This run uses the IHP SG13G2 PDK with a modified .lib file. The gates' delay, capacitance and power values were changed, so the results differ from those of the original IHP SG13G2. The other PDK files (.lef, .gds, wire RC) are unchanged.

<file path="config.mk">
export PLATFORM = ihp-sg13g2
export DESIGN_NAME = bg_scene_gen_flat
export DESIGN_NICKNAME = d
export VERILOG_FILES = /design/src/rtl/bg_pkg.sv /design/src/rtl/bg_scene_gen_if.sv /design/src/rtl/bg_frame_timer.sv /design/src/rtl/bg_scene_gen.sv /design/src/flat_wrapper.sv
export SDC_FILE = /design/constraint.sdc
export NUM_CORES = 1
export LEC_CHECK = 0
export ABC_CLOCK_PERIOD_IN_PS = 4000
export BUFFER_PORTS_ARGS = -buffer_cell sg13g2_buf_2
export CAP_MARGIN = 30
export CELL_PAD_IN_SITES_DETAIL_PLACEMENT = 1
export CELL_PAD_IN_SITES_GLOBAL_PLACEMENT = 1
export CORE_MARGIN = 22
export CORE_UTILIZATION = 46
export DETAILED_ROUTE_END_ITERATION = 7
export GPL_ROUTABILITY_DRIVEN = 0
export LIB_FILES = /design/modified/sg13g2_stdcell_typ_1p20V_25C.lib
export MAX_ROUTING_LAYER = Metal4
export PLACE_DENSITY = 0.91
export SYNTH_ARGS = -nofsm -noshare
export SYNTH_HDL_FRONTEND = slang
export SYNTH_SLANG_ARGS = --single-unit
</file>
<file path="constraint.sdc">
create_clock -name clk -period 4 [get_ports clk]
set_input_delay 0.4 -clock clk [delete_from_list [all_inputs] [get_ports clk]]
set_output_delay 0.4 -clock clk [all_outputs]
set_load 0.02 [all_outputs]
</file>
<file path="src/rtl/bg_pkg.sv">
// Shared colours, flash state encoding and default frame geometry for the
// background scene generator.
package bg_pkg;

  localparam int COORD_W = 11;

  localparam logic [7:0] COL_EDGE    = 8'b000_111_11;
  localparam logic [7:0] COL_BRACKET = 8'hFF;
  localparam logic [7:0] COL_SEA     = 8'b000_010_11;
  localparam logic [7:0] COL_FOAM    = 8'b011_111_11;
  localparam logic [7:0] COL_BG      = 8'h00;

  localparam int DEF_X_FRAME     = 635;
  localparam int DEF_Y_FRAME     = 475;
  localparam int DEF_BRACKET_OFS = 30;
  localparam int DEF_SEA_TOP_Y   = 445;

  typedef enum logic [1:0] {
    IDLE      = 2'd0,
    FLASH_ON  = 2'd1,
    FLASH_OFF = 2'd2
  } flash_state_t;

  function automatic logic [7:0] flash_color(input logic [7:0] c, input logic inv);
    return inv ? ~c : c;
  endfunction

endpackage

</file>
<file path="src/rtl/bg_scene_gen_if.sv">
// Pixel-side bus between the VGA timing/game logic and the background generator.
interface bg_scene_gen_if;
  import bg_pkg::*;

  logic               startOfFrame;
  logic [COORD_W-1:0] pixelX;
  logic [COORD_W-1:0] pixelY;
  logic               seaRise;
  logic               seaClr;
  logic               flashReq;
  logic [7:0]         BG_RGB;
  logic               boardersDR;
  logic               seaDR;
  logic               flashBusy;

  modport master (
    output startOfFrame, pixelX, pixelY, seaRise, seaClr, flashReq,
    input  BG_RGB, boardersDR, seaDR, flashBusy
  );

  modport slave (
    input  startOfFrame, pixelX, pixelY, seaRise, seaClr, flashReq,
    output BG_RGB, boardersDR, seaDR, flashBusy
  );
endinterface

</file>
<file path="src/rtl/bg_frame_timer.sv">
// Frame divider driving the wave phase: phase advances once every
// FRAMES_PER_STEP frames and wraps modulo WAVE_PERIOD.
module bg_frame_timer #(
  parameter  int FRAMES_PER_STEP = 4,
  parameter  int WAVE_PERIOD     = 16,
  localparam int PH_W            = $clog2(WAVE_PERIOD)
) (
  input  logic            clk,
  input  logic            resetN,
  input  logic            startOfFrame,
  output logic [PH_W-1:0] phase
);

  localparam int FC_W = (FRAMES_PER_STEP > 1) ? $clog2(FRAMES_PER_STEP) : 1;

  logic [FC_W-1:0] frame_cnt;

  // WAVE_PERIOD is a power of 2, so the natural wrap of phase is the modulo.
  always_ff @(posedge clk or negedge resetN) begin
    if (!resetN) begin
      frame_cnt <= '0;
      phase     <= '0;
    end else if (startOfFrame) begin
      if (frame_cnt == FC_W'(FRAMES_PER_STEP - 1)) begin
        frame_cnt <= '0;
        phase     <= phase + 1'b1;
      end else begin
        frame_cnt <= frame_cnt + 1'b1;
      end
    end
  end

endmodule

</file>
<file path="src/rtl/bg_scene_gen.sv">
// Background generator: frame, bracket lines, rising sea with scrolling crest,
// and a frame-counted colour-inversion flash. Outputs are registered.
module bg_scene_gen
  import bg_pkg::*;
#(
  parameter int X_FRAME         = DEF_X_FRAME,
  parameter int Y_FRAME         = DEF_Y_FRAME,
  parameter int BRACKET_OFS     = DEF_BRACKET_OFS,
  parameter int SEA_TOP_Y       = DEF_SEA_TOP_Y,
  parameter int SEA_STEP        = 8,
  parameter int SEA_MAX_STEPS   = 4,
  parameter int WAVE_PERIOD     = 16,
  parameter int FRAMES_PER_STEP = 4,
  parameter int FLASH_HALF      = 8,
  parameter int FLASH_TOGGLES   = 6
) (
  input logic           clk,
  input logic           resetN,
  bg_scene_gen_if.slave bus
);

  localparam int PH_W   = $clog2(WAVE_PERIOD);
  localparam int RISE_W = (SEA_MAX_STEPS > 0) ? $clog2(SEA_MAX_STEPS + 1) : 1;
  localparam int HALF_W = (FLASH_HALF > 1) ? $clog2(FLASH_HALF) : 1;
  localparam int TOG_W  = (FLASH_TOGGLES > 0) ? $clog2(FLASH_TOGGLES + 1) : 1;

  if (SEA_TOP_Y - SEA_MAX_STEPS * SEA_STEP < 3) begin : g_bad_sea
    $error("bg_scene_gen: SEA_TOP_Y - SEA_MAX_STEPS*SEA_STEP must be >= 3");
  end
  if (WAVE_PERIOD < 4 || (WAVE_PERIOD & (WAVE_PERIOD - 1)) != 0) begin : g_bad_wave
    $error("bg_scene_gen: WAVE_PERIOD must be a power of 2 and >= 4");
  end

  function automatic logic [RISE_W-1:0] rise_sat_inc(input logic [RISE_W-1:0] r);
    return (r == RISE_W'(SEA_MAX_STEPS)) ? r : r + 1'b1;
  endfunction

  logic [PH_W-1:0]    phase;
  logic [RISE_W-1:0]  rise;
  logic               rise_pend, clr_pend, flash_pend;
  flash_state_t       state, state_d;
  logic [HALF_W-1:0]  half_cnt, half_cnt_d;
  logic [TOG_W-1:0]   tog_cnt, tog_cnt_d;

  bg_frame_timer #(
    .FRAMES_PER_STEP(FRAMES_PER_STEP),
    .WAVE_PERIOD    (WAVE_PERIOD)
  ) u_timer (
    .clk         (clk),
    .resetN      (resetN),
    .startOfFrame(bus.startOfFrame),
    .phase       (phase)
  );

  // Pulses landing on the startOfFrame cycle are folded in directly so they
  // take effect at that same edge.
  always_ff @(posedge clk or negedge resetN) begin
    if (!resetN) begin
      rise      <= '0;
      rise_pend <= 1'b0;
      clr_pend  <= 1'b0;
    end else if (bus.startOfFrame) begin
      if (clr_pend || bus.seaClr)
        rise <= '0;
      else if (rise_pend || bus.seaRise)
        rise <= rise_sat_inc(rise);
      rise_pend <= 1'b0;
      clr_pend  <= 1'b0;
    end else begin
      rise_pend <= rise_pend | bus.seaRise;
      clr_pend  <= clr_pend | bus.seaClr;
    end
  end

  always_ff @(posedge clk or negedge resetN) begin
    if (!resetN) begin
      state      <= IDLE;
      half_cnt   <= '0;
      tog_cnt    <= '0;
      flash_pend <= 1'b0;
    end else begin
      state    <= state_d;
      half_cnt <= half_cnt_d;
      tog_cnt  <= tog_cnt_d;
      if (bus.startOfFrame)
        flash_pend <= 1'b0;
      else
        flash_pend <= flash_pend | (bus.flashReq && state == IDLE);
    end
  end

  always_comb begin
    state_d    = state;
    half_cnt_d = half_cnt;
    tog_cnt_d  = tog_cnt;
    if (bus.startOfFrame) begin
      case (state)
        IDLE: begin
          if (flash_pend || bus.flashReq) begin
            state_d    = FLASH_ON;
            half_cnt_d = '0;
            tog_cnt_d  = '0;
          end
        end
        FLASH_ON, FLASH_OFF: begin
          if (half_cnt == HALF_W'(FLASH_HALF - 1)) begin
            half_cnt_d = '0;
            tog_cnt_d  = tog_cnt + 1'b1;
            if (tog_cnt == TOG_W'(FLASH_TOGGLES - 1))
              state_d = IDLE;
            else
              state_d = (state == FLASH_ON) ? FLASH_OFF : FLASH_ON;
          end else begin
            half_cnt_d = half_cnt + 1'b1;
          end
        end
        default: state_d = IDLE;
      endcase
    end
  end

  // ---- stage p0: classify the current pixel against the pre-update state ----
  logic [COORD_W-1:0] sea_top;
  logic [PH_W-1:0]    wave_pos;
  logic               crest_p0, on_edge_p0, on_bracket_p0;
  logic [7:0]         col_p0;
  logic               bdr_p0, sea_p0;

  assign sea_top  = COORD_W'(SEA_TOP_Y) - COORD_W'(rise) * COORD_W'(SEA_STEP);
  assign wave_pos = bus.pixelX[PH_W-1:0] + phase;
  assign crest_p0 = (wave_pos < PH_W'(WAVE_PERIOD / 2));

  assign on_edge_p0 = (bus.pixelX == '0) || (bus.pixelX == COORD_W'(X_FRAME)) ||
                      (bus.pixelY == '0) || (bus.pixelY == COORD_W'(Y_FRAME));
  assign on_bracket_p0 = (bus.pixelX == COORD_W'(BRACKET_OFS)) ||
                         (bus.pixelX == COORD_W'(X_FRAME - BRACKET_OFS)) ||
                         (bus.pixelY == COORD_W'(BRACKET_OFS)) ||
                         (bus.pixelY == COORD_W'(Y_FRAME - BRACKET_OFS));

  always_comb begin
    col_p0 = COL_BG;
    bdr_p0 = 1'b0;
    sea_p0 = 1'b0;
    if (on_edge_p0) begin
      col_p0 = COL_EDGE;
    end else if (on_bracket_p0) begin
      col_p0 = COL_BRACKET;
      bdr_p0 = 1'b1;
    end else if (bus.pixelY >= sea_top) begin
      col_p0 = COL_SEA;
      sea_p0 = 1'b1;
    end else if (crest_p0 && (bus.pixelY == sea_top - 1'b1 ||
                              bus.pixelY == sea_top - 2'd2)) begin
      col_p0 = COL_FOAM;
      sea_p0 = 1'b1;
    end
  end

  // ---- stage p1: registered outputs ----
  always_ff @(posedge clk or negedge resetN) begin
    if (!resetN) begin
      bus.BG_RGB     <= '0;
      bus.boardersDR <= 1'b0;
      bus.seaDR      <= 1'b0;
      bus.flashBusy  <= 1'b0;
    end else begin
      bus.BG_RGB     <= flash_color(col_p0, state == FLASH_ON);
      bus.boardersDR <= bdr_p0;
      bus.seaDR      <= sea_p0;
      bus.flashBusy  <= (state_d != IDLE);
    end
  end

endmodule
</file>
<file path="src/flat_wrapper.sv">
// flat-port wrapper written by rule: the top's interface ports become plain ports
module bg_scene_gen_flat import bg_pkg::*;
#(
  parameter int X_FRAME         = DEF_X_FRAME,
  parameter int Y_FRAME         = DEF_Y_FRAME,
  parameter int BRACKET_OFS     = DEF_BRACKET_OFS,
  parameter int SEA_TOP_Y       = DEF_SEA_TOP_Y,
  parameter int SEA_STEP        = 8,
  parameter int SEA_MAX_STEPS   = 4,
  parameter int WAVE_PERIOD     = 16,
  parameter int FRAMES_PER_STEP = 4,
  parameter int FLASH_HALF      = 8,
  parameter int FLASH_TOGGLES   = 6
)
  (clk, resetN, bus_startOfFrame, bus_pixelX, bus_pixelY, bus_seaRise, bus_seaClr, bus_flashReq, bus_BG_RGB, bus_boardersDR, bus_seaDR, bus_flashBusy);
  bg_scene_gen_if bus_i ();
  input logic clk;
  input logic resetN;
  input wire logic [$bits(bus_i.startOfFrame)-1:0] bus_startOfFrame;
  input wire logic [$bits(bus_i.pixelX)-1:0] bus_pixelX;
  input wire logic [$bits(bus_i.pixelY)-1:0] bus_pixelY;
  input wire logic [$bits(bus_i.seaRise)-1:0] bus_seaRise;
  input wire logic [$bits(bus_i.seaClr)-1:0] bus_seaClr;
  input wire logic [$bits(bus_i.flashReq)-1:0] bus_flashReq;
  output wire logic [$bits(bus_i.BG_RGB)-1:0] bus_BG_RGB;
  output wire logic [$bits(bus_i.boardersDR)-1:0] bus_boardersDR;
  output wire logic [$bits(bus_i.seaDR)-1:0] bus_seaDR;
  output wire logic [$bits(bus_i.flashBusy)-1:0] bus_flashBusy;
  assign bus_i.startOfFrame = bus_startOfFrame;
  assign bus_i.pixelX = bus_pixelX;
  assign bus_i.pixelY = bus_pixelY;
  assign bus_i.seaRise = bus_seaRise;
  assign bus_i.seaClr = bus_seaClr;
  assign bus_i.flashReq = bus_flashReq;
  assign bus_BG_RGB = bus_i.BG_RGB;
  assign bus_boardersDR = bus_i.boardersDR;
  assign bus_seaDR = bus_i.seaDR;
  assign bus_flashBusy = bus_i.flashBusy;
  bg_scene_gen #(.X_FRAME(X_FRAME), .Y_FRAME(Y_FRAME), .BRACKET_OFS(BRACKET_OFS), .SEA_TOP_Y(SEA_TOP_Y), .SEA_STEP(SEA_STEP), .SEA_MAX_STEPS(SEA_MAX_STEPS), .WAVE_PERIOD(WAVE_PERIOD), .FRAMES_PER_STEP(FRAMES_PER_STEP), .FLASH_HALF(FLASH_HALF), .FLASH_TOGGLES(FLASH_TOGGLES)) u_core (.clk(clk), .resetN(resetN), .bus(bus_i));
endmodule
</file>
<file path="ihp-sg13g2_excerpts/config.mk">
# Excerpt of ihp-sg13g2/config.mk
# A value set with ?= is a default, which the design's own settings replace.
export DONT_USE_CELLS += \
sg13g2_lgcp_1 \
sg13g2_sighold \
sg13g2_slgcp_1 \
sg13g2_dfrbp_2
export IO_PLACER_V ?= Metal2
export IO_PLACER_H ?= Metal3
export MIN_ROUTING_LAYER    ?= Metal2
export MAX_ROUTING_LAYER    ?= Metal5
</file>
<file path="ihp-sg13g2_excerpts/tech.lef">
# Excerpt of ihp-sg13g2/lef/sg13g2_tech.lef
LAYER Metal2
  TYPE ROUTING ;
  DIRECTION VERTICAL ;
  PITCH 0.48 ;
  WIDTH 0.20 ;
END Metal2
LAYER Metal3
  TYPE ROUTING ;
  DIRECTION HORIZONTAL ;
  PITCH 0.42 ;
  WIDTH 0.20 ;
END Metal3
LAYER Metal4
  TYPE ROUTING ;
  DIRECTION VERTICAL ;
  PITCH 0.48 ;
  WIDTH 0.20 ;
END Metal4
LAYER Metal5
  TYPE ROUTING ;
  DIRECTION HORIZONTAL ;
  PITCH 0.42 ;
  WIDTH 0.20 ;
END Metal5
# Excerpt of ihp-sg13g2/lef/sg13g2_stdcell.lef
SITE CoreSite
  CLASS CORE ;
  SIZE 0.48 BY 3.78 ;
END CoreSite
</file>
<file path="ihp-sg13g2_excerpts/setRC.tcl">
# Excerpt of ihp-sg13g2/setRC.tcl
# kohm/um and pF/um, for estimates until the routed wires are extracted.
set_layer_rc -layer Metal2 -resistance 2.53519E-03 -capacitance 1.69121E-04
set_layer_rc -layer Metal3 -resistance 1.54329E-03 -capacitance 1.82832E-04
set_layer_rc -layer Metal4 -resistance 6.31424E-04 -capacitance 1.66454E-04
set_layer_rc -layer Metal5 -resistance 6.84051E-04 -capacitance 8.57431E-05
set_wire_rc -signal -resistance 2.07259E-03 -capacitance 1.73072E-04
set_wire_rc -clock -resistance 2.48603E-03 -capacitance 1.44812E-04
</file>
<file path="ihp-sg13g2_excerpts/modified/cells.lib">
/* modified .lib: these are not the original PDK's values */
/* Excerpt of the modified library that the flow read. Cells: for some kinds of gate, the type with
   the most instances after synthesis of run 1. It also covers part of the worst setup path after
   synthesis of run 1. Delay tables are given for some arcs of that path, cut to the rows and
   columns near its slews and loads. Of an arc's conditions, only those that set its delay on the
   path are kept. The other tables are samples, cut to their first index points. Other cells,
   attributes and tables are omitted. */
/* /design/modified/sg13g2_stdcell_typ_1p20V_25C.lib (modified) */
library (sg13g2_stdcell_typ_1p20V_25C) {
  delay_model : table_lookup;
  capacitive_load_unit (1,pf);
  leakage_power_unit : "1pW";
  time_unit : "1ns";
  voltage_unit : "1V";
  input_threshold_pct_fall : 50;
  input_threshold_pct_rise : 50;
  nom_voltage : 1.2;
  output_threshold_pct_fall : 50;
  output_threshold_pct_rise : 50;
  slew_lower_threshold_pct_fall : 20;
  slew_lower_threshold_pct_rise : 20;
  slew_upper_threshold_pct_fall : 80;
  slew_upper_threshold_pct_rise : 80;
  power_lut_template (POWER_7x7ds1) {
    variable_1 : input_transition_time;
    variable_2 : total_output_net_capacitance;
  }
  lu_table_template (TIMING_DELAY_7x7ds1) {
    variable_1 : input_net_transition;
    variable_2 : total_output_net_capacitance;
  }
  power_lut_template (passive_POWER_7x1ds1) {
    variable_1 : input_transition_time;
  }
  cell (sg13g2_a21o_1) {
    area : 12.7008;
    pin (X) {
      direction : "output";
      function : "((A1*A2)+B1)";
      timing () {
        related_pin : "A2";
        timing_sense : positive_unate;
        timing_type : combinational;
        when : "!B1";
        cell_rise (TIMING_DELAY_7x7ds1) {
          index_1 ("0.0186, 0.0966");
          index_2 ("0.001, 0.0234, 0.039");
          values ( \
            "0.105017, 0.192545, 0.246987", \
            "0.14621, 0.234263, 0.288702" \
          );
        }
        cell_fall (TIMING_DELAY_7x7ds1) {
          index_1 ("0.0186, 0.0966, 0.174");
          index_2 ("0.001, 0.0234, 0.039");
          values ( \
            "0.124686, 0.204641, 0.249504", \
            "0.163437, 0.244208, 0.288994", \
            "0.190406, 0.272883, 0.318038" \
          );
        }
      }
    }
    pin (A1) {
      direction : "input";
      capacitance : 0.00266323;
    }
    pin (A2) {
      direction : "input";
      capacitance : 0.00275119;
    }
    pin (B1) {
      direction : "input";
      capacitance : 0.002579;
    }
  }
  cell (sg13g2_a221oi_1) {
    area : 14.5152;
    pin (Y) {
      direction : "output";
      function : "!((A1*A2)+(B1*B2)+C1)";
      timing () {
        related_pin : "B1";
        timing_sense : negative_unate;
        timing_type : combinational;
        when : "(A1 * !A2 * B2 * !C1)";
        cell_rise (TIMING_DELAY_7x7ds1) {
          index_1 ("0.0186, 0.0966");
          index_2 ("0.001, 0.0234");
          values ( \
            "0.11834, 0.367328", \
            "0.15141, 0.404178" \
          );
        }
      }
    }
    pin (A1) {
      direction : "input";
      capacitance : 0.00290722;
    }
    pin (A2) {
      direction : "input";
      capacitance : 0.00294242;
    }
    pin (B1) {
      direction : "input";
      capacitance : 0.00286604;
    }
    pin (B2) {
      direction : "input";
      capacitance : 0.00296018;
    }
    pin (C1) {
      direction : "input";
      capacitance : 0.00279878;
    }
  }
  cell (sg13g2_a22oi_1) {
    area : 10.8486;
    cell_leakage_power : 169.415;
    pin (Y) {
      direction : "output";
      function : "!((A1*A2)+(B1*B2))";
    }
    pin (A1) {
      direction : "input";
      capacitance : 0.00304154;
    }
    pin (A2) {
      direction : "input";
      capacitance : 0.00303378;
    }
    pin (B1) {
      direction : "input";
      capacitance : 0.00297711;
    }
    pin (B2) {
      direction : "input";
      capacitance : 0.00295508;
    }
  }
  cell (sg13g2_and2_1) {
    area : 9.072;
    cell_leakage_power : 170.636;
    pin (X) {
      direction : "output";
      function : "(A*B)";
      timing () {
        related_pin : "A";
        timing_sense : positive_unate;
        timing_type : combinational;
        cell_rise (TIMING_DELAY_7x7ds1) {
          index_1 ("0.0186, 0.0966");
          index_2 ("0.001, 0.0234, 0.039");
          values ( \
            "0.0848608, 0.172905, 0.228845", \
            "0.126064, 0.215354, 0.271196" \
          );
        }
      }
    }
    pin (A) {
      direction : "input";
      capacitance : 0.00266969;
    }
    pin (B) {
      direction : "input";
      capacitance : 0.00266293;
    }
  }
  cell (sg13g2_buf_1) {
    area : 7.2576;
    cell_leakage_power : 100.388;
    pin (X) {
      direction : "output";
      function : "A";
      timing () {
        related_pin : "A";
        timing_sense : positive_unate;
        timing_type : combinational;
        cell_rise (TIMING_DELAY_7x7ds1) {
          index_1 ("0.0186, 0.0966, 0.174");
          index_2 ("0.001, 0.0234");
          values ( \
            "0.0675932, 0.156828", \
            "0.112845, 0.20295", \
            "0.141152, 0.232259" \
          );
        }
      }
    }
    pin (A) {
      direction : "input";
      capacitance : 0.00219549;
    }
  }
  cell (sg13g2_dfrbpq_1) {
    area : 48.9888;
    cell_leakage_power : 444.149;
    pin (Q) {
      direction : "output";
      function : "IQ";
      timing () {
        related_pin : "CLK";
        timing_sense : non_unate;
        timing_type : rising_edge;
        cell_rise (TIMING_DELAY_7x7ds1) {
          index_1 ("0.0186, 0.0966");
          index_2 ("0.001, 0.0234");
          values ( \
            "0.181322, 0.257005", \
            "0.224904, 0.301254" \
          );
        }
      }
    }
    pin (CLK) {
      direction : "input";
      capacitance : 0.0025758;
      internal_power () {
        rise_power (passive_POWER_7x1ds1) {
          index_1 ("0.0186, 0.0966");
          values ( \
            "0.013919, 0.0134322" \
          );
        }
      }
    }
    pin (D) {
      direction : "input";
      capacitance : 0.00132025;
    }
    pin (RESET_B) {
      direction : "input";
      capacitance : 0.00473059;
    }
    ff (IQ,IQN) {
      clear : "RESET_B'";
      clocked_on : "CLK";
      next_state : "D";
    }
  }
  cell (sg13g2_inv_1) {
    area : 5.4432;
    cell_leakage_power : 81.2741;
    pin (Y) {
      direction : "output";
      function : "!(A)";
      timing () {
        related_pin : "A";
        timing_sense : negative_unate;
        timing_type : combinational;
        cell_rise (TIMING_DELAY_7x7ds1) {
          index_1 ("0.0186, 0.0966");
          index_2 ("0.001, 0.0234, 0.039");
          values ( \
            "0.0215929, 0.0891417, 0.134544", \
            "0.0418251, 0.133748, 0.180959" \
          );
        }
      }
    }
    pin (A) {
      direction : "input";
      capacitance : 0.00344094;
    }
  }
  cell (sg13g2_mux2_1) {
    area : 18.144;
    cell_leakage_power : 224.168;
    pin (X) {
      direction : "output";
      function : "(!S*A0)+(S*A1)";
      timing () {
        related_pin : "A0";
        timing_sense : positive_unate;
        timing_type : combinational;
        cell_rise (TIMING_DELAY_7x7ds1) {
          index_1 ("0.0186, 0.0966, 0.174");
          index_2 ("0.001, 0.0234");
          values ( \
            "0.116644, 0.220909", \
            "0.169077, 0.273834", \
            "0.204757, 0.310833" \
          );
        }
      }
    }
    pin (A0) {
      direction : "input";
      capacitance : 0.00333666;
    }
    pin (A1) {
      direction : "input";
      capacitance : 0.00346153;
    }
    pin (S) {
      direction : "input";
      capacitance : 0.00606037;
    }
  }
  cell (sg13g2_nand2_1) {
    area : 7.2576;
    cell_leakage_power : 112.119;
    pin (Y) {
      direction : "output";
      function : "!(A*B)";
    }
    pin (A) {
      direction : "input";
      capacitance : 0.00256848;
    }
    pin (B) {
      direction : "input";
      capacitance : 0.00265053;
    }
  }
  cell (sg13g2_nand4_1) {
    area : 10.8864;
    pin (Y) {
      direction : "output";
      function : "!(A*B*C*D)";
      timing () {
        related_pin : "C";
        timing_sense : negative_unate;
        timing_type : combinational;
        cell_fall (TIMING_DELAY_7x7ds1) {
          index_1 ("0.0186, 0.0966, 0.174");
          index_2 ("0.001, 0.0234, 0.039");
          values ( \
            "0.136998, 0.444807, 0.656744", \
            "0.181373, 0.496686, 0.709345", \
            "0.21238, 0.541784, 0.755643" \
          );
        }
      }
    }
    pin (A) {
      direction : "input";
      capacitance : 0.00255522;
    }
    pin (B) {
      direction : "input";
      capacitance : 0.0026792;
    }
    pin (C) {
      direction : "input";
      capacitance : 0.00269587;
    }
    pin (D) {
      direction : "input";
      capacitance : 0.00266941;
    }
  }
  cell (sg13g2_nor2_1) {
    area : 7.2576;
    cell_leakage_power : 70.485;
    pin (Y) {
      direction : "output";
      function : "!(A+B)";
      timing () {
        related_pin : "A";
        timing_sense : negative_unate;
        timing_type : combinational;
        cell_rise (TIMING_DELAY_7x7ds1) {
          index_1 ("0.0186, 0.0966");
          index_2 ("0.001, 0.0234, 0.039");
          values ( \
            "0.0444648, 0.183292, 0.278458", \
            "0.0695472, 0.216282, 0.311768" \
          );
        }
      }
      internal_power () {
        related_pin : "B";
        rise_power (POWER_7x7ds1) {
          index_1 ("0.0186, 0.0966, 0.174");
          index_2 ("0.001, 0.0234, 0.039");
          values ( \
            "0.00203968, 0.00242118, 0.00242347", \
            "0.00196351, 0.00218989, 0.00222233", \
            "0.00210421, 0.0021697, 0.00218708" \
          );
        }
      }
    }
    pin (A) {
      direction : "input";
      capacitance : 0.00334475;
    }
    pin (B) {
      direction : "input";
      capacitance : 0.00321097;
    }
  }
  cell (sg13g2_o21ai_1) {
    area : 9.072;
    cell_leakage_power : 121.574;
    pin (Y) {
      direction : "output";
      function : "!((A1+A2)*B1)";
      timing () {
        related_pin : "A1";
        timing_sense : negative_unate;
        timing_type : combinational;
        cell_rise (TIMING_DELAY_7x7ds1) {
          index_1 ("0.0186, 0.0966");
          index_2 ("0.001, 0.0234");
          values ( \
            "0.0748625, 0.250462", \
            "0.10679, 0.286756" \
          );
        }
      }
      internal_power () {
        related_pin : "B1";
        rise_power (POWER_7x7ds1) {
          index_1 ("0.0186, 0.0966");
          index_2 ("0.001, 0.0234, 0.039");
          values ( \
            "0.00226124, 0.00294696, 0.00293678", \
            "0.00205646, 0.00263182, 0.00268385" \
          );
        }
      }
    }
    pin (A1) {
      direction : "input";
      capacitance : 0.00445045;
    }
    pin (A2) {
      direction : "input";
      capacitance : 0.00440959;
    }
    pin (B1) {
      direction : "input";
      capacitance : 0.00423671;
    }
  }
  cell (sg13g2_or2_1) {
    area : 9.072;
    cell_leakage_power : 117.193;
    pin (X) {
      direction : "output";
      function : "(A+B)";
    }
    pin (A) {
      direction : "input";
      capacitance : 0.00246875;
    }
    pin (B) {
      direction : "input";
      capacitance : 0.00229712;
    }
  }
  cell (sg13g2_or3_1) {
    area : 12.7008;
    pin (X) {
      direction : "output";
      function : "(A+B+C)";
      timing () {
        related_pin : "B";
        timing_sense : positive_unate;
        timing_type : combinational;
        cell_rise (TIMING_DELAY_7x7ds1) {
          index_1 ("0.174, 0.3294, 0.6408");
          index_2 ("0.001, 0.0234");
          values ( \
            "0.1202, 0.185385", \
            "0.155664, 0.223067", \
            "0.204453, 0.27922" \
          );
        }
      }
    }
    pin (A) {
      direction : "input";
      capacitance : 0.00259423;
    }
    pin (B) {
      direction : "input";
      capacitance : 0.00252763;
    }
    pin (C) {
      direction : "input";
      capacitance : 0.00240308;
    }
  }
  cell (sg13g2_xnor2_1) {
    area : 14.5152;
    cell_leakage_power : 185.029;
    pin (Y) {
      direction : "output";
      function : "!(A^B)";
      timing () {
        related_pin : "B";
        timing_sense : positive_unate;
        timing_type : combinational;
        when : "A";
        cell_fall (TIMING_DELAY_7x7ds1) {
          index_1 ("0.174, 0.3294");
          index_2 ("0.001, 0.0234");
          values ( \
            "0.112273, 0.197611", \
            "0.1391, 0.226813" \
          );
        }
      }
    }
    pin (A) {
      direction : "input";
      capacitance : 0.00522826;
    }
    pin (B) {
      direction : "input";
      capacitance : 0.00473213;
    }
  }
}
</file>
The following results are with the modified .lib, not the original.
* The excerpt's cells in the synthesized netlist of run 1
** Instances and area
- dfrbpq_1 :: count 27, area 1322.7 um2
- o21ai_1 :: count 22, area 199.6 um2
- nor2_1 :: count 20, area 145.2 um2
- nand2_1 :: count 15, area 108.9 um2
- a22oi_1 :: count 9, area 97.6 um2
- xnor2_1 :: count 8, area 116.1 um2
- inv_1 :: count 7, area 38.1 um2
- and2_1 :: count 6, area 54.4 um2
- nand4_1 :: count 5, area 54.4 um2
- or2_1 :: count 5, area 45.4 um2
- buf_1 :: count 5, area 36.3 um2
- a21o_1 :: count 3, area 38.1 um2
- or3_1 :: count 3, area 38.1 um2
- a221oi_1 :: count 2, area 29.0 um2
- mux2_1 :: count 1, area 18.1 um2
- types not in the excerpt (15) :: count 57, area 633.2 um2
- all cells :: count 195, area 2975.3 um2

* Worst setup path after synthesis of run 1, arc by arc
OpenSTA, ideal clock, no wires.
** Launch
- Kind :: input -> register
- Arrival at the input port :: 0.4000 ns
** Arc by arc
- a21o_1 :: arc A2 to X, transitions fall to fall, slew at the input 0.0000 ns, fanout 1, output load 0.0029 pF, cell delay 0.1221 ns
- a221oi_1 :: arc B1 to Y, transitions fall to rise, slew at the input 0.0335 ns, fanout 2, output load 0.0071 pF, cell delay 0.1931 ns
- or3_1 :: arc B to X, transitions rise to rise, slew at the input 0.1971 ns, fanout 2, output load 0.0058 pF, cell delay 0.1396 ns
- a21o_1 :: arc A2 to X, transitions rise to rise, slew at the input 0.0384 ns, fanout 3, output load 0.0085 pF, cell delay 0.1447 ns
- nand4_1 :: arc C to Y, transitions rise to fall, slew at the input 0.0632 ns, fanout 1, output load 0.0047 pF, cell delay 0.2141 ns
- xnor2_1 :: arc B to Y, transitions fall to fall, slew at the input 0.2310 ns, fanout 1, output load 0.0013 pF, cell delay 0.1234 ns
** End of the path
- Arrival time :: 1.3370 ns
- Data required time :: 3.8552 ns
- Setup slack :: 2.5183 ns

The following results are with the modified .lib, not the original.
==> summary.md, run 1 <==
| Metric | Value |
|---|---|
| Avg Cell Area, Syn | 15.26 µm² |
| Unrepaired setup endpoints after global routing | no |
| WL/cell | 25.36 µm |
| Post-synthesis register bit count | 27 |
| # diodes | 0 |
| Cell taking the most area after synthesis | dfrbpq_1 |
| Status | finished clean |
| Compound-gate portion of the synthesized area | 0.1408 |
| Worst skew pair latency | 0.27 ns |
| Vias in the first global route | 1,584 |
| Die Width | 124.4 µm |
| Fin nets | 267 |
| Post-Syn Instances | 195 |
| Root buf cell | buf_4 |
| Max cap viols | 0 |
| CTS Buf Count | 5 |
| DIE HEIGHT | 124.4 µm |
| Slowest CP cell | nand2_1 |
| H-tree depth | 2 |
| Crit. End Element | register |
| Post-detail-place hpwl | 4974 µm |
| Final worst-path cycle share | 0.4185 |
| Starting density of the core | 0.4676 |
| Largest family of logic cells by synthesized area | simple AND/OR/NAND/NOR gates |
| Hold violation count in the final report | 0 |
| Worst-Margin Slew | 0.3866 ns |
| R2R Setup Slk | 2.33 ns |
| Routed length on Metal4 | 42 µm |
| R2r startpoint | u_core.state[0] |
| Ys flop type | dfrbpq_1 |
| Min-Delay Path Depth | 1 |
| CP Data Arrival Time | 1.79 ns |
| Initial antenna violation count | 0 |
| Worst Path Class, Setup | register to register |
| Post-synthesis sequential area ratio | 0.4446 |
| Pwr Density | 319.1 nW/µm² |
| Final setup vio count | 0 |
| Slew headroom | 0.8458 |
| Highest cell delay on the worst timing path | 0.29 ns |
| Max-fanout violation count | 0 |
| Clock transition at path regs | 0.06 ns |
| Worst EP required | 4.12 ns |
| Clock sinks | 27 |
| R2R cell count | 6 |
| Post-Place Cells | 232 |
| Max Fclk | 597.3 MHz |
| Synth Warn # | 1 |
| Core ar. | 6363 µm² |
| Yosys top cell area share | 0.4446 |
| Critical-path cell list | buf_1, nand2b_1, nand2_1, o21ai_1, nand2_1, o21ai_1 |
| Fin. max-slew vios | 0 |
| Syn Nets | 223 |
| Startpoint Class | register |
| Metal2 wire length | 3574 µm |
| Routed vias/inst | 6.126 |
| P&R area growth vs syn | 12.62% |
| Largest net degree at the start of global routing | 9 |
| PortBufs | 38 |
| R2R Path End | u_core.half_cnt[0] |
| Final non-filler cell total | 238 |
| Row count | 21 |
| TNS Setup | 0 ns |
| Leakage | 0.2031 µW |
| Post-route ant nets | 0 |
| DRC | 0 |
| Post-synthesis xor/xnor area fraction | 0.06830 |
| HP Class | register to register |
| Post-Route WL | 6036 µm |
| GRT overflow | 0 |
| Cts repair resizes | 0 |
| Gr usage total | 0.07536 |
| HP Start | u_core.u_timer.frame_cnt[1] |
| Clock skew | 0.005267 ns |
| Max Buffers Root-to-Sink | 2 |
| # Taps | 0 |
| Simple-gate share of the synthesized area | 0.2884 |
| Post-synthesis mux area share | 0.006098 |
| Post-CTS Setup Inserts | 0 |
| Share of cells above drive strength 1 | 0.1933 |
| Drt first-iter violations | 46 |
| Largest cells by area after synthesis | dfrbpq_1, o21ai_1, nor2_1 |
| I/O pins | 39 |
| Mapped Area | 2976 µm² |
| Drt first pass iters | 4 |
| CTS tree | built |
| First-pass GRT wire length | 9727 µm |
| Metal3 routed WL | 2418 µm |
| Cts hold-fix bufs | 0 |
| Synth cell types | 30 |
| Die area | 15,480 µm² |
| Worst Hold Slack | 0.3235 ns |
| Tmin final | 1.674 ns |
| Peak supply drop | 2608 µV |
| Via count | 1,458 |
| Min-Delay Endpoint | u_core.u_timer.frame_cnt[1] |
| CP max FO | 7 |
[synthesized netlist by cell type (6+ instances only)]
cell type   n
o21ai_1    22
nor2_1     20
xor2_1      6
a21oi_1     6
xnor2_1     8
nand3_1     8
a22oi_1     9
nand2_1    15
nand2b_1    6
dfrbpq_1   27
nor3_1      7
nor2b_1     6
and2_1      6
inv_1       7
[layout by cell type, fill, tap and decap left out]
| cell type | count |
|---|---|
| nand3_1 | 8 |
| nor4_1 | 4 |
| and2_1 | 6 |
| nor3_1 | 7 |
| o21ai_1 | 22 |
| buf_1 | 9 |
| nand2_1 | 15 |
| or2_1 | 5 |
| nand4_1 | 5 |
| nor2_1 | 20 |
| dfrbpq_1 | 27 |
| buf_2 | 39 |
| inv_1 | 7 |
| mux2_1 | 1 |
| and3_1 | 4 |
| nand2b_1 | 6 |
| nor4_2 | 1 |
| a21o_1 | 3 |
| or3_1 | 3 |
| xor2_1 | 6 |
| buf_4 | 5 |
| xnor2_1 | 8 |
| nand3b_1 | 2 |
| and4_1 | 1 |
| or2_2 | 1 |
| nor2b_1 | 6 |
| a22oi_1 | 9 |
| a221oi_1 | 2 |
| a21oi_1 | 6 |
[how the worst max path moves through the flow]
| stage | from | to | slack, ns | cells after the start |
|---|---|---|---|---|
| 2_1_floorplan | bus_pixelX[0] | u_core.bus.BG_RGB[3] | 2.52 | 6 |
| 3_3_place_gp | bus_pixelY[7] | u_core.bus.BG_RGB[3] | 2.30 | 6 |
| 3_5_place_dp | bus_pixelX[1] | u_core.bus.BG_RGB[3] | 2.26 | 7 |
| 4_1_cts | u_core.state[0] | u_core.tog_cnt[0] | 2.32 | 5 |
| 5_1_grt | u_core.state[0] | u_core.half_cnt[0] | 2.16 | 6 |
| 6_report | u_core.state[0] | u_core.half_cnt[0] | 2.33 | 6 |
[kinds of logic (layout without fill, tap and decap cells)]
| kind of cell | count (synthesis) | count (layout) |
|---|---|---|
| buffers and inverters | 17 | 60 |
| AO/OA/AOI/OAI | 42 | 42 |
| multiplexers | 1 | 1 |
| flip-flops | 27 | 27 |
| XOR/XNOR | 14 | 14 |
| AND/OR/NAND/NOR | 94 | 94 |
[cell type report]
cell class	instances	area [µm²]
fill	471	3012
timing repair buffer	47	410.1
multi-input combinational	151	1499
clock buffer	6	81.65
sequential	27	1323
inverter	7	38.10
[critical path: cells and delay by family (launching register included)]
family / cells / cell delay [ns]
flip-flops: 1 / 0.28
buffers and inverters: 1 / 0.24
AO/OA/AOI/OAI: 2 / 0.29
AND/OR/NAND/NOR: 3 / 0.71
[power by group]
part           total [µW]  switching [µW]  internal, µW
Sequential            683            55.4           627
Combinational         283             157           126
Clock                 104            52.3          51.8
Total                1070             265           805
[layer usage]
metal	GRT usage	share of wire
Metal2	0.1484	0.59
Metal3	0.07713	0.40
Metal4	0	0.0070
Metal5	-	0
[state kept, by name, summed over array words and instances, names as in the netlist, 2 cells and up]
register and count:
u_core.state 2, u_core.bus.BG_RGB 4, u_core.tog_cnt 3, u_core.u_timer.phase 4
u_core.half_cnt 3, u_core.u_timer.frame_cnt 2, u_core.rise 3
[metrics by stage]
| step | util | total power (µW) | setup WS, ns | cell area [µm²] |
|---|---|---|---|---|
| 2_1_floorplan | - | 895.9 | 2.518 | 2976 |
| 3_3_place_gp | 0.5138 | 960.8 | 2.301 | 3270 |
| 3_5_place_dp | 0.5138 | 976.9 | 2.256 | 3270 |
| 4_1_cts | 0.5267 | 1078 | 2.324 | 3351 |
| 5_1_grt | 0.5267 | 1119 | 2.163 | 3351 |
| 6_report | 0.5267 | 1070 | 2.326 | 3351 |
Note: power is estimated with default switching activity, not from simulation.
==> inputs of run 2 (changes only) <==
--- a/config.mk
+++ b/config.mk
@@ -5,18 +5,18 @@
 export SDC_FILE = /design/constraint.sdc
 export NUM_CORES = 1
 export LEC_CHECK = 0
-export ABC_CLOCK_PERIOD_IN_PS = 4000
+export ABC_CLOCK_PERIOD_IN_PS = 1500
 export BUFFER_PORTS_ARGS = -buffer_cell sg13g2_buf_2
 export CAP_MARGIN = 30
 export CELL_PAD_IN_SITES_DETAIL_PLACEMENT = 1
 export CELL_PAD_IN_SITES_GLOBAL_PLACEMENT = 1
 export CORE_MARGIN = 22
-export CORE_UTILIZATION = 46
+export CORE_UTILIZATION = 39
 export DETAILED_ROUTE_END_ITERATION = 7
 export GPL_ROUTABILITY_DRIVEN = 0
 export LIB_FILES = /design/modified/sg13g2_stdcell_typ_1p20V_25C.lib
 export MAX_ROUTING_LAYER = Metal4
-export PLACE_DENSITY = 0.91
+export PLACE_DENSITY = 0.83
 export SYNTH_ARGS = -nofsm -noshare
 export SYNTH_HDL_FRONTEND = slang
 export SYNTH_SLANG_ARGS = --single-unit
==> constraint.sdc (replaced) <==
create_clock -name clk -period 1.5 [get_ports clk]
set_input_delay 0.15 -clock clk [delete_from_list [all_inputs] [get_ports clk]]
set_output_delay 0.15 -clock clk [all_outputs]
set_load 0.02 [all_outputs]
The following results are with the modified .lib, not the original.
==> run 2 against run 1 <==
- sequential power grew to 2.6 times the previous value
- clock power grew to 2.6 times the previous value
- critical path depth stayed put
- core utilization is 5.2 points lower
- global-route usage is 0.69 points lower
- clock skew is 0.0030 ns lower
- first-iteration DRC count is 13% higher
- routed wire length is 0.40% lower
- non-clock buffer count is 10 higher
- worst setup slack worse by 2.2 ns
- via count stayed put
- total power grew to 2.7 times the previous value
- critical endpoint is now u_core.bus.BG_RGB[3]
==> summary.md, run 2 (synthesis results as in run 1) <==
| Metric | Value |
|---|---|
| Most frequent cells in the layout | buf_2, dfrbpq_1, o21ai_1, nor2_1, buf_1 |
| DRC | 0 |
| GRT overflow | 0 |
| Worst EP required | 1.64 ns |
| Clock network power share | 0.095 |
| Routed length on Metal4 | 8 µm |
| Largest net degree at the start of global routing | 9 |
| Routed vias/inst | 5.879 |
| Worst Hold Slack | 0.08664 ns |
| Hold violation count in the final report | 0 |
| I/O pins | 39 |
| Peak supply drop | 10,920 µV |
| Tmin final | 1.422 ns |
| Vias in the first global route | 1,569 |
| Min-Delay Endpoint | u_core.u_timer.frame_cnt[0] |
| Clock sinks | 27 |
| Row count | 22 |
| Starting density of the core | 0.4119 |
| Worst Setup SP | u_core.u_timer.phase[0] |
| Fin nets | 277 |
| Final Util | 0.4746 |
| CTS tree | built |
| # fillers | 529 |
| Status | finished clean |
| Min-Delay Path Depth | 2 |
| Initial antenna violation count | 0 |
| Drt first pass iters | 4 |
| Largest regs | u_core.bus.BG_RGB (4), u_core.u_timer.phase (4) |
| Slew headroom | 0.8539 |
| Metal3 routed WL | 2692 µm |
| Max Fclk | 703.1 MHz |
| Post-Route WL | 6012 µm |
| Post-route ant nets | 0 |
| Max Buffers Root-to-Sink | 2 |
| HP Start | bus_startOfFrame |
| First-pass GRT wire length | 9727 µm |
| R2R Setup Slk | 0.08 ns |
| Fin. max-slew vios | 0 |
| Worst Path Class, Setup | register to register |
| Pwr Density | 839.3 nW/µm² |
| Crit. End Element | register |
| Share of cells above drive strength 1 | 0.1935 |
| Max cap viols | 0 |
| Worst-Margin Slew | 0.3664 ns |
| Die Width | 131.4 µm |
| Die area | 17,250 µm² |
| Core ar. | 7225 µm² |
| Gr usage total | 0.06844 |
| R2R Path End | u_core.bus.BG_RGB[3] |
| # diodes | 0 |
| CTS Buf Count | 5 |
| H-tree depth | 2 |
| Cts hold-fix bufs | 0 |
| Leakage | 0.2665 µW |
| Multi-input logic area | 1502 µm² |
| CP max FO | 3 |
| Seq pwr share | 0.621 |
| Post-detail-place hpwl | 5142 µm |
| Pint | 2179 µW |
| Startpoint Class | register |
| PortBufs | 38 |
| Drt first-iter violations | 52 |
| Final setup vio count | 0 |
| Clock skew | 0.002234 ns |
| Psw | 699.1 µW |
| HP Class | primary input to register |
| Unrepaired setup endpoints after global routing | yes |
| Root buf cell | buf_4 |
| Commonest non-fill, non-tap cell in the layout | buf_2 |
| Max-fanout violation count | 0 |
| Metal2 wire length | 3310 µm |
| Register area | 1325 µm² |
| R2R cell count | 6 |
| Sw frac | 0.2429 |
| # Taps | 0 |
| R2r startpoint | u_core.u_timer.phase[0] |
| DIE HEIGHT | 131.4 µm |
| P&R area growth vs syn | 15.24% |
| Via count | 1,458 |
| Clock transition at path regs | 0.06 ns |
| Worst skew pair latency | 0.27 ns |
| WL/cell | 24.24 µm |
| Final worst-path cycle share | 0.9482 |
| CP Data Arrival Time | 1.56 ns |
| Comb power frac | 0.284 |
## run 2: changes by cell type in the layout (fill, tap and decap cells not counted)
cell and delta:
dfrbpq_1 -1, buf_1 +10, nand2_2 +1, nand2_1 -1, dfrbpq_2 +1
## run 2: worst max-delay path by stage
stage | depth (start not counted) | slack [ns] | end
floorplan | 6 | 0.14 | u_core.tog_cnt[2]
global placement | 7 | 0.08 | u_core.bus.BG_RGB[3]
detailed placement | 7 | 0.005 | u_core.bus.BG_RGB[3]
CTS | 6 | 0.01 | u_core.tog_cnt[2]
global route | 6 | -0.09 | u_core.tog_cnt[2]
finish | 6 | 0.08 | u_core.bus.BG_RGB[3]
## run 2: stage by stage
step | total power [µW] | setup slack (ns) | cells | TNS [ns] | area (µm²)
after global placement | 2580 | 0.08080 | 238 | 0 | 3313
after floorplan | 2389 | 0.1374 | 195 | 0 | 2976
after CTS | 2883 | 0.01308 | 244 | 0 | 3395
after detailed placement | 2617 | 0.005499 | 238 | 0 | 3313
after global routing | 3030 | -0.09260 | 248 | -0.1832 | 3429
final | 2878 | 0.07770 | 248 | 0 | 3429
## run 2: what timing repair did
item                       4_1_cts  5_1_grt
setup endpoints to repair        0        7
setup buffers                    0        4
gates resized for setup          0        2
## run 2: layout make-up
cell class,count,share of cell area
flip-flops and latches,27,0.3862
inverters,7,0.01111
multi-input cells,151,0.4381
clock buffers,6,0.02381
repair buffers,57,0.1407
## run 2: power groups by stage
stage,registers (µW),clock network [µW],logic (µW)
global placement,1800,0,776
floorplan,1840,0,554
global route,1810,306,911
finish,1790,273,817
CTS,1790,283,806
detailed placement,1820,0,801
## run 2: worst max-delay path, stage by stage, from the launching register on
cell and delay [ns]:
dfrbpq_2 0.23, a21o_1 0.13, a221oi_1 0.24, or3_1 0.14, a21o_1 0.16, nand4_1 0.25
xnor2_1 0.14
## run 2: per-layer routing
metal	global-route usage	vias up	share of wire
Metal1	-	807	-
Metal3	0.07675	4	0.45
Metal2	0.1259	647	0.55
Metal5	-	-	0
Metal4	0	0	0.0013
==> inputs of run 3 (changes only) <==
--- a/config.mk
+++ b/config.mk
@@ -11,12 +11,14 @@
 export CELL_PAD_IN_SITES_DETAIL_PLACEMENT = 1
 export CELL_PAD_IN_SITES_GLOBAL_PLACEMENT = 1
 export CORE_MARGIN = 22
-export CORE_UTILIZATION = 39
+export CORE_UTILIZATION = 40
+export CTS_BUF_LIST = sg13g2_buf_4 sg13g2_buf_8
 export DETAILED_ROUTE_END_ITERATION = 7
 export GPL_ROUTABILITY_DRIVEN = 0
 export LIB_FILES = /design/modified/sg13g2_stdcell_typ_1p20V_25C.lib
 export MAX_ROUTING_LAYER = Metal4
-export PLACE_DENSITY = 0.83
+export PLACE_DENSITY = 0.85
+export SETUP_SLACK_MARGIN = 0.3
 export SYNTH_ARGS = -nofsm -noshare
 export SYNTH_HDL_FRONTEND = slang
 export SYNTH_SLANG_ARGS = --single-unit
The following results are with the modified .lib, not the original.
==> run 3 against run 2 <==
- non-clock buffer count rose by 19
- final cell count rose by 8.5%
- routed wire length rose by 9.0%
- worst setup slack got worse by 0.021 ns
- total power rose by 7.7%
==> summary.md, run 3 (synthesis results as in run 1) <==
| Metric | Value |
|---|---|
| Gr usage total | 0.07145 |
| Sw frac | 0.2508 |
| Register area | 1337 µm² |
| CTS Buf Count | 5 |
| Fin. max-slew vios | 0 |
| Pwr Density | 834.4 nW/µm² |
| Core ar. | 7145 µm² |
| Slew headroom | 0.8221 |
| Unrepaired setup endpoints after global routing | yes |
| Final WS setup | 0.05689 ns |
| Seq pwr share | 0.585 |
| Share of cells above drive strength 1 | 0.2677 |
| HP Class | primary input to register |
| First-pass GRT wire length | 10,140 µm |
| Fin nets | 296 |
| Initial antenna violation count | 0 |
| Commonest non-fill, non-tap cell in the layout | buf_2 |
| Max Fclk | 692.9 MHz |
| Post-route ant nets | 0 |
| CTS tree | built |
| P&R area growth vs syn | 24.82% |
| Largest net degree at the start of global routing | 9 |
| Final setup vio count | 0 |
| Worst EP required | 1.65 ns |
| Worst Path Class, Setup | register to register |
| Post-detail-place hpwl | 4878 µm |
| DRC | 0 |
| Max-fanout violation count | 0 |
| I/O pins | 39 |
| Worst skew pair latency | 0.29 ns |
| Cts hold-fix bufs | 0 |
| Routed vias/inst | 5.955 |
| Largest regs | u_core.bus.BG_RGB (4), u_core.u_timer.phase (4) |
| Via count | 1,602 |
| CP Data Arrival Time | 1.60 ns |
| Tmin final | 1.443 ns |
| Vias in the first global route | 1,645 |
| Starting density of the core | 0.4165 |
| # fillers | 516 |
| Slowest CP cell | nand4_1 |
| Max cap viols | 0 |
| Comb power frac | 0.323 |
| Top delay family on crit path | simple AND/OR/NAND/NOR gates |
| Post-Route WL | 6554 µm |
| # Taps | 0 |
| Drt first pass iters | 4 |
| Root buf cell | buf_4 |
| Startpoint Class | register |
| # diodes | 0 |
| TNS Setup | 0 ns |
| Leakage | 0.2381 µW |
| Final worst-path cycle share | 0.9621 |
| Psw | 777.2 µW |
| Die area | 16,970 µm² |
| Dpl ws | -0.02116 ns |
| Clock skew | 0.007819 ns |
| WL/cell | 24.36 µm |
| Most frequent cells in the layout | buf_2, buf_1, o21ai_1, dfrbpq_1, nor2_1 |
| GRT overflow | 0 |
| Crit. End Element | register |
| Status | finished clean |
| DIE HEIGHT | 130.3 µm |
| Worst-Margin Slew | 0.4460 ns |
| Drt first-iter violations | 45 |
| PortBufs | 38 |
| Highest cell delay on the worst timing path | 0.32 ns |
| CP max FO | 3 |
| H-tree depth | 2 |
| Pint | 2321 µW |
| Multi-input logic area | 1540 µm² |
| Clock sinks | 27 |
| Die Width | 130.3 µm |
| Clock network power share | 0.092 |
| CP Buf/Inv Count | 1 |
| Max Buffers Root-to-Sink | 2 |
| Critical-path cell list | nor2_1, nor4_2, buf_1, nor2b_1, o21ai_1, nand4_1, xnor2_1 |
| Peak supply drop | 6069 µV |
| Hold violation count in the final report | 0 |
| Row count | 22 |
| Clock transition at path regs | 0.07 ns |
## run 3: changes by cell type in the layout (fill, tap and decap cells not counted), moves of 2 or more
cell / change
inv_1: +3
dfrbpq_2: +7
buf_2: +3
buf_1: +10
nor2_2: +3
a21oi_2: +2
buf_8: +5
nor2_1: -3
dfrbpq_1: -7
a21oi_1: -2
## run 3: area by class of cell
class,instances,share of cell area
Clock buffer,5,0.01954
Clock inverter,3,0.004397
Inverter,7,0.01026
Multi-Input combinational cell,151,0.4148
Sequential cell,27,0.3600
Timing Repair Buffer,76,0.1910
## run 3: what timing repair did
action,4_1_cts,5_1_grt
resized for setup,13,18
gates cloned,0,0
pin swaps,11,15
setup endpoints to repair,16,17
setup buffers,13,7
## run 3: through the flow
stage	power, µW	area (µm²)	hold slack [ns]	util	std cells
after global placement	2598	3344	0.2988	0.4680	241
final	3099	3714	0.09954	0.5198	269
after global routing	3253	3714	0.08164	0.5198	269
after CTS	2994	3563	0.09437	0.4987	262
after detailed placement	2627	3344	0.3051	0.4680	241
after floorplan	2403	2985	0.2625	-	195
## run 3: power by group through the flow
stage / clock network (µW) / logic, µW / registers, µW
3_5_place_dp: 0 / 799 / 1830
4_1_cts: 292 / 895 / 1810
3_3_place_gp: 0 / 782 / 1820
6_report: 284 / 1000 / 1810
2_1_floorplan: 0 / 558 / 1850
5_1_grt: 320 / 1100 / 1830
## run 3: worst register-to-register path: stages, from the launching register on
cell      delay, ns
dfrbpq_2       0.24
nor2_1         0.12
nor4_2         0.08
buf_1          0.11
nor2b_1        0.08
o21ai_1        0.21
nand4_1        0.32
xnor2_1        0.15
## run 3: final timing paths
path,startpoint,endpoint,slack [ns],cells past startpoint
worst min register to register,u_core.u_timer.frame_cnt[0],u_core.u_timer.frame_cnt[0],0.33,1
worst min-delay path,bus_startOfFrame,u_core.u_timer.frame_cnt[0],0.1,2
max in group asynchronous,resetN,u_core.u_timer.phase[1],0.97,2
min in group asynchronous,resetN,u_core.u_timer.frame_cnt[0],0.17,1
worst max register to register,u_core.rise[2],u_core.bus.BG_RGB[3],0.06,7
worst max-delay path,u_core.rise[2],u_core.bus.BG_RGB[3],0.06,7
## run 3: routing by layer
layer,vias to the layer above,wire [µm],track usage
Metal1,847,-,-
Metal2,735,3486,0.1265
Metal3,20,2975,0.08385
Metal4,0,92,0
Metal5,-,0,-
